File: config.mk
export PLATFORM = asap7
export DESIGN_NAME = ready_countdown
export DESIGN_NICKNAME = d
export VERILOG_FILES = /design/src/rtl/game_pkg.sv /design/src/rtl/tick_gen.sv /design/src/rtl/ready_countdown.sv
export SDC_FILE = /design/constraint.sdc
export NUM_CORES = 1
export LEC_CHECK = 0
export BUFFER_PORTS_ARGS = -buffer_cell BUFx2_ASAP7_75t_R
export CORE_MARGIN = 0.75
export CORE_UTILIZATION = 50
export CORNER = TC
export DETAILED_ROUTE_END_ITERATION = 8
export PLACE_DENSITY = 0.78
export SYNTH_ARGS = -nofsm -noshare
export SYNTH_HDL_FRONTEND = slang
export SYNTH_HIERARCHICAL = 1
export SYNTH_MINIMUM_KEEP_SIZE = 0
export SYNTH_SLANG_ARGS = --single-unit
File: constraint.sdc
# times in ps, capacitances in fF
create_clock -name CLK -period 480 [get_ports CLK]
set_input_delay 0 -clock CLK [delete_from_list [all_inputs] [get_ports CLK]]
set_output_delay 0 -clock CLK [all_outputs]
set_load 0.5 [all_outputs]
File: src/rtl/game_pkg.sv
// Shared game definitions: control-unit round-end state encodings and the
// countdown FSM state type.
package game_pkg;

  localparam logic [3:0] GS_DRAW = 4'b0110;
  localparam logic [3:0] GS_GOOD = 4'b1000;
  localparam logic [3:0] GS_OUCH = 4'b1001;
  localparam logic [3:0] GS_WIN  = 4'b1010;
  localparam logic [3:0] GS_LOSE = 4'b1011;

  typedef enum logic [1:0] {
    S_IDLE  = 2'd0,
    S_COUNT = 2'd1,
    S_GO    = 2'd2
  } cd_state_t;

  function automatic logic is_round_end(input logic [3:0] game_state);
    return (game_state == GS_DRAW) || (game_state == GS_GOOD) ||
           (game_state == GS_OUCH) || (game_state == GS_WIN)  ||
           (game_state == GS_LOSE);
  endfunction

endpackage

File: src/rtl/tick_gen.sv
// Countdown prescaler: while enabled, pulses TICK once every DIV cycles,
// starting from zero each time it is enabled.
module tick_gen #(
  parameter int DIV = 4
) (
  input  logic CLK,
  input  logic RST,
  input  logic EN,
  output logic TICK
);

  localparam int W = $clog2(DIV + 1);
  localparam logic [W-1:0] LAST = W'(DIV - 1);

  logic [W-1:0] cnt;

  assign TICK = EN && (cnt == LAST);

  // NOTE: sequential state uses non-blocking assignments so every register samples pre-edge values.
  always_ff @(posedge CLK) begin
    if (RST || !EN) begin
      cnt <= '0;
    end else if (cnt == LAST) begin
      cnt <= '0;
    end else begin
      cnt <= cnt + 1'b1;
    end
  end

endmodule

File: src/rtl/ready_countdown.sv
// Collects per-player ready pulses and, once every seated player is ready,
// runs a registered countdown on NUM and then raises OK until the round ends.
module ready_countdown
  import game_pkg::*;
#(
  parameter int PLAYERS     = 2,
  parameter int NUM_W       = 4,
  parameter int COUNT_START = 5,
  parameter int TICK_DIV    = 50_000_000
) (
  input  logic               CLK,
  input  logic               RST,
  input  logic [PLAYERS-1:0] READY_IN,
  input  logic [PLAYERS-1:0] PRESENT,
  input  logic [3:0]         STATE,
  output logic [NUM_W-1:0]   NUM,
  output logic               OK
);

  localparam logic [NUM_W-1:0] START = NUM_W'(COUNT_START);

  logic [PLAYERS-1:0] keep;
  logic               round_end;
  logic               all_ready;
  logic               count_en;
  logic               tick;
  cd_state_t          state;

  assign round_end = is_round_end(STATE);
  // An absent player counts as ready, but an empty table is never ready.
  assign all_ready = (|PRESENT) && (&(keep | ~PRESENT));
  assign count_en  = (state == S_COUNT);

  tick_gen #(
    .DIV (TICK_DIV)
  ) u_tick_gen (
    .CLK  (CLK),
    .RST  (RST),
    .EN   (count_en),
    .TICK (tick)
  );

  always_ff @(posedge CLK) begin
    if (RST || round_end) begin
      keep <= '0;
    end else begin
      keep <= keep | READY_IN;
    end
  end

  always_ff @(posedge CLK) begin
    if (RST || round_end) begin
      state <= S_IDLE;
      NUM   <= '0;
      OK    <= 1'b0;
    end else begin
      case (state)
        S_IDLE: begin
          NUM <= '0;
          OK  <= 1'b0;
          if (all_ready) begin
            if (COUNT_START == 0) begin
              state <= S_GO;
              OK    <= 1'b1;
            end else begin
              state <= S_COUNT;
              NUM   <= START;
            end
          end
        end
        S_COUNT: begin
          if (!all_ready) begin
            state <= S_IDLE;
            NUM   <= '0;
            OK    <= 1'b0;
          end else if (tick) begin
            // Last step lands on GO; the <= guard keeps NUM from wrapping.
            if (NUM <= 1) begin
              state <= S_GO;
              NUM   <= '0;
              OK    <= 1'b1;
            end else begin
              NUM <= NUM - 1'b1;
            end
          end
        end
        S_GO: begin
          NUM <= '0;
          OK  <= 1'b1;
        end
        default: begin
          state <= S_IDLE;
          NUM   <= '0;
          OK    <= 1'b0;
        end
      endcase
    end
  end

endmodule

; ---- Word level (Yosys, flattened, before mapping)
; Index checks and enable logic that the tools add are counted.
[op_classes]
n_addsub = 2
n_lt_le_gt_ge = 1
n_eq_ne = 11
mux = 14
bitwise_logic = 4
reduce_logical = 15
[op_table]
columns = op, n
row1 = "26-bit by 1-bit adder with 26-bit output, second input constant", 1
row2 = "26-bit == test, second input constant", 1
row3 = "4-bit == test, second input constant", 4
row4 = 4-bit 2-to-1 mux, 3
row5 = 2-bit 2-to-1 mux, 4
row6 = 4-bit one-hot mux with 2 select lines, 1
row7 = 1-bit logical OR, 6
row8 = "3-bit inequality test, second input constant", 2
row9 = 2-bit one-hot mux with 3 select lines, 1
row10 = "4-bit by 3-bit == test with 1-bit output, second input constant", 1
row11 = "4-bit by 1-bit less-or-equal comparator with 1-bit output, second input constant", 1
row12 = 2-bit bitwise OR, 2
row13 = 2-bit AND reduction, 2
row14 = 4-bit AND reduction, 1
row15 = 2-bit OR reduction, 2
row16 = "4-bit by 1-bit subtractor with 4-bit output, second input constant", 1
row17 = 1-bit 2-to-1 mux, 3
row18 = 3-bit 2-to-1 mux, 1
row19 = "2-bit by 1-bit == test with 1-bit output, second input constant", 1
row20 = "2-bit == test, second input constant", 1
row21 = 1-bit logical AND, 2
row22 = 2-bit zero test, 1
row23 = "2-bit inequality test, second input constant", 1
row24 = 2-bit NOT, 1
row25 = other kinds (3), 3
[totals]
register_bits = 35
output_inout_bits = 5

; ---- Longest topological paths before layout
[depth]
ltp_word = 6
depth_mapped = 8
ltp_nobuf = 8

; ---- By module
; Netlist, hierarchy kept.
[by_module_without_submodules]
columns = mod, n_inst, cells_each, area_each_um2, seq_area_each_um2
row1 = tick_gen, 1, 123, 16.592, 7.582
row2 = ready_countdown, 1, 53, 6.299, 2.624

; ---- Worst setup path after synthesis
; No wires, ideal clock.
[synth_timing]
path_kind = reg2reg
startpoint = reg u_tick_gen.cnt[0]
endpoint = reg OK
t_arrival_ps = 310.0
required_ps = 462.5
slack_ps = 152.5
path_stages_with_launch = 8
synth_period_minus_slack_ps = 327.5
path_cell_list = DFFHQNx1 > OR5x1 > OR3x1 > NOR2x1 > AND3x1 > AND4x1 > OA21x2 > OA21x2
[synth_between]
elab_chain_cells = 4
[synth_lines]
columns = element, line_no
row1 = from (decl), tick_gen.sv:15  ; logic [W-1:0] cnt;
row2 = from (signal assigned), tick_gen.sv:26  ; cnt <= cnt + 1'b1;
row3 = 26-bit == test, tick_gen.sv:17  ; assign TICK = EN && (cnt == LAST);
row4 = 1-bit logical AND, tick_gen.sv:17
row5 = named net tick, ready_countdown.sv:26  ; logic tick;
row6 = 3-bit inequality test (no source line), -
row7 = 2-bit AND reduction (no source line), -
row8 = to (signal assigned), ready_countdown.sv:55  ; OK <= 1'b0;
row9 = to (signal assigned), ready_countdown.sv:60  ; OK <= 1'b0;
row10 = to (signal assigned), ready_countdown.sv:64  ; OK <= 1'b1;
row11 = to (decl), ready_countdown.sv:17  ; output logic OK
; The timed path passes the listed nets, and every way through them passes these cells.
; A chain may end at the register's enable or synchronous reset.

; ---- Worst setup path in the final report
[layout_timing]
startpoint = reg u_tick_gen.cnt[0]
endpoint = reg u_tick_gen.cnt[22]
[layout_between]
elab_chain_cells = 2
[layout_lines]
columns = element
row1 = branches (longest 2 deep; another with 26-bit by 1-bit adder with 26-bit output)
; Parallel ways; which one is timed is not known.

==> reports/metrics.cfg <==
[outcome]
outcome = completed

[synthesis]
yosysTopAreaCell = DFFHQNx1
yosysUniqueCellTypes = 21
synth.yosys.seq_area_share_pct = 44.59
ys_ff_latch = 35
yosysTopAreaCellShare_pct = 44.59
syn_inst = 176
synth_nets = 186
avgSynthCellArea_um2 = 0.1301
netlist_area_um2 = 22.89
ys_top_cells_by_area = DFFHQNx1 45%, AND3x1 9.9%, NAND2x1 6.9%
yosys_warnings = 33

[power]
power_density_nw_per_um2 = 5438
ir_drop_v = 0.001153
p_leak_nw = 22.71

[global_routing]
use_m2_pct = 15.61
m3_usage_pct = 14.89
grt_pass1_wl_um = 637
grt_pass1_vias = 1543
grt_max_degree = 15
grt.busiest_layer = M2
grt.overflow.total = 0
gr-usage-all-layers_pct = 7.398
globalRoutem4Util_pct = 2.583

[placement]
gp_congestion = 0.5092
hpwl_um = 274.6
post-place-ws_ps = 109.2
port_buffers = 14

[clock_tree]
clkSlewWorstSetupHoldPaths_ps = 31
cts_tree = built
cts_made_buffers = 5
ctsResizeCount = 0
cts_buffer_depth = 2
clk_latency_ps = 51
cts.sinks = 35
htree_levels = 2
cts_root_buffer = BUFx2

[cells_and_area]
nets = 212
layout_commonest_cell = DFFHQNx1
diodes = 0
drive_gt1_share_pct = 30.05
synthToLayoutAreaGrowth_pct = 14.65
layout_common_cells = 35 x DFFHQNx1, 28 x BUFx2, 26 x AND3x1

[timing]
fin_ws_ps = 104.0
rsz0062_at_grt = false
setup_viol = 0
post-route-period-util_pct = 78.33
max-slew-margin-rel_pct = 56.63
drv_slew = 0
tns_ps = 0
skew_ps = 3.971
min_period_ps = 376.0
finalHoldViolations = 0
tightest_slew_ps = 138.8
max_freq_ghz = 2.660

[die]
die_area_um2 = 68.33
die_w_um = 8.266
start_util_pct = 52.33
rows = 24
die_h_um = 8.266
core_area_um2 = 43.74
ios = 15

[worst_hold_path]
holdPathStages = 3
hold_start = RST
hold_path_class = in -> reg
whs_endpoint = u_tick_gen/cnt[7]

[route]
first_iter_violations = 7
detail_route.wl_per_cell_um = 1.498
drcViolationCount = 0
viasPerCell = 6.418
dr_total_vias = 1611
drt-total-wl_um = 376
antenna_left = 0
drt-pass1-iter-count = 2

[setup_path]
reg2reg_depth = 6
crit_arrival_ps = 425
worstPathRequired_ps = 529
cp-startpoint = u_tick_gen/cnt[0]
critPathLaunchType = flop
max_stage_delay_ps = 72
r2r_start = u_tick_gen/cnt[0]
worstPathMaxFanout = 14
cp_cell_sequence = OR5x1, OR3x1, NOR2x1, AOI211x1, BUFx3, OA211x2
criticalPathCategory = reg -> reg
rr_endpoint = u_tick_gen/cnt[22]
cpMaxStageDelayCell = DFFHQNx1
cp-end-kind = flop
r2r_slack_ps = 104

[job]
max_cap_viol_count = 0

==> cell type report <==
class	instances	area [um2]
clock buffer	8	0.6707
fill	234	17.50
inverter	18	0.7873
multi-input combinational	119	11.49
sequential	35	10.21
tap	48	1.400
timing repair buffer	23	1.691
==> synth_stat cells <==
cell,instances
AND4x1,5
INVx1,18
AO21x1,2
AOI211x1,1
AND2x2,8
NOR2x1,4
BUFx3,3
OR5x1,2
AND3x1,26
XOR2x2,3
OR4x1,10
OR2x2,8
OA211x2,5
AND5x1,1
OAI21x1,6
OR3x1,13
AOI22x1,1
NAND2x1,18
OA21x2,6
BUFx6f,1
DFFHQNx1,35
==> registers in the layout, summed over array words and instances (netlist names) <==
register and count:
keep 2, u_tick_gen/cnt 26, NUM 4, OK 1, state 2
==> report_power, final <==
group / leakage, nW / total, W / internal, W / switching (W)
logic: 14.4 / 0.00000758 / 0.00000420 / 0.00000336
registers: 7.68 / 0.0000874 / 0.0000866 / 0.000000832
clock network: 0.682 / 0.0000477 / 0.0000202 / 0.0000275
==> routing by layer <==
metal / wire (um) / share of wire (%)
M7: 0 / 0
M6: 0 / 0
M5: 10 / 2.7
M4: 28 / 7.4
M3: 189 / 50
M2: 147 / 39
==> worst max path at each step <==
stage                         end  slack, ps  depth (start not counted)
2_1_floorplan                  OK        153                          7
3_3_place_gp   u_tick_gen/cnt[22]        122                          6
3_5_place_dp   u_tick_gen/cnt[22]        109                          6
4_1_cts        u_tick_gen/cnt[22]        104                          6
5_1_grt        u_tick_gen/cnt[22]         88                          6
6_report       u_tick_gen/cnt[22]        104                          6
==> worst max-delay path, delay by kind of cell (launching register included) <==
family                 cells  cell delay (ps)
and+or+nand+nor            3              126
AOI/OAI and AO/OA          2              116
DFF                        1               72
buffers and inverters      1               56
==> logic make-up after synthesis <==
logic type	synth area share (%)
flip-flops	44.59
AND/OR/NAND/NOR	37.64
buffers and inverters	5.223
AO/OA/AOI/OAI	10.45
XOR/XNOR	2.102
==> stage by stage <==
stage	hold WS, ps	cell area (um2)	util (%)	std cells	total power (W)
after floorplan	10.66	22.89	-	176	0.00009581
after global placement	27.17	24.99	57.13	235	0.00009740
after detailed placement	27.98	24.99	57.13	235	0.00009762
after CTS	1.191	26.10	59.67	249	0.0001430
after global routing	1.148	26.24	60.00	251	0.0001464
final	1.696	26.24	60.00	251	0.0001427
==> repair_timing <==
item,in CTS,in global routing
setup endpoints to repair,0,0
hold endpoints to repair,5,2
setup buffers,0,0
hold buffers,6,2
(Power assumes the default switching activity.)
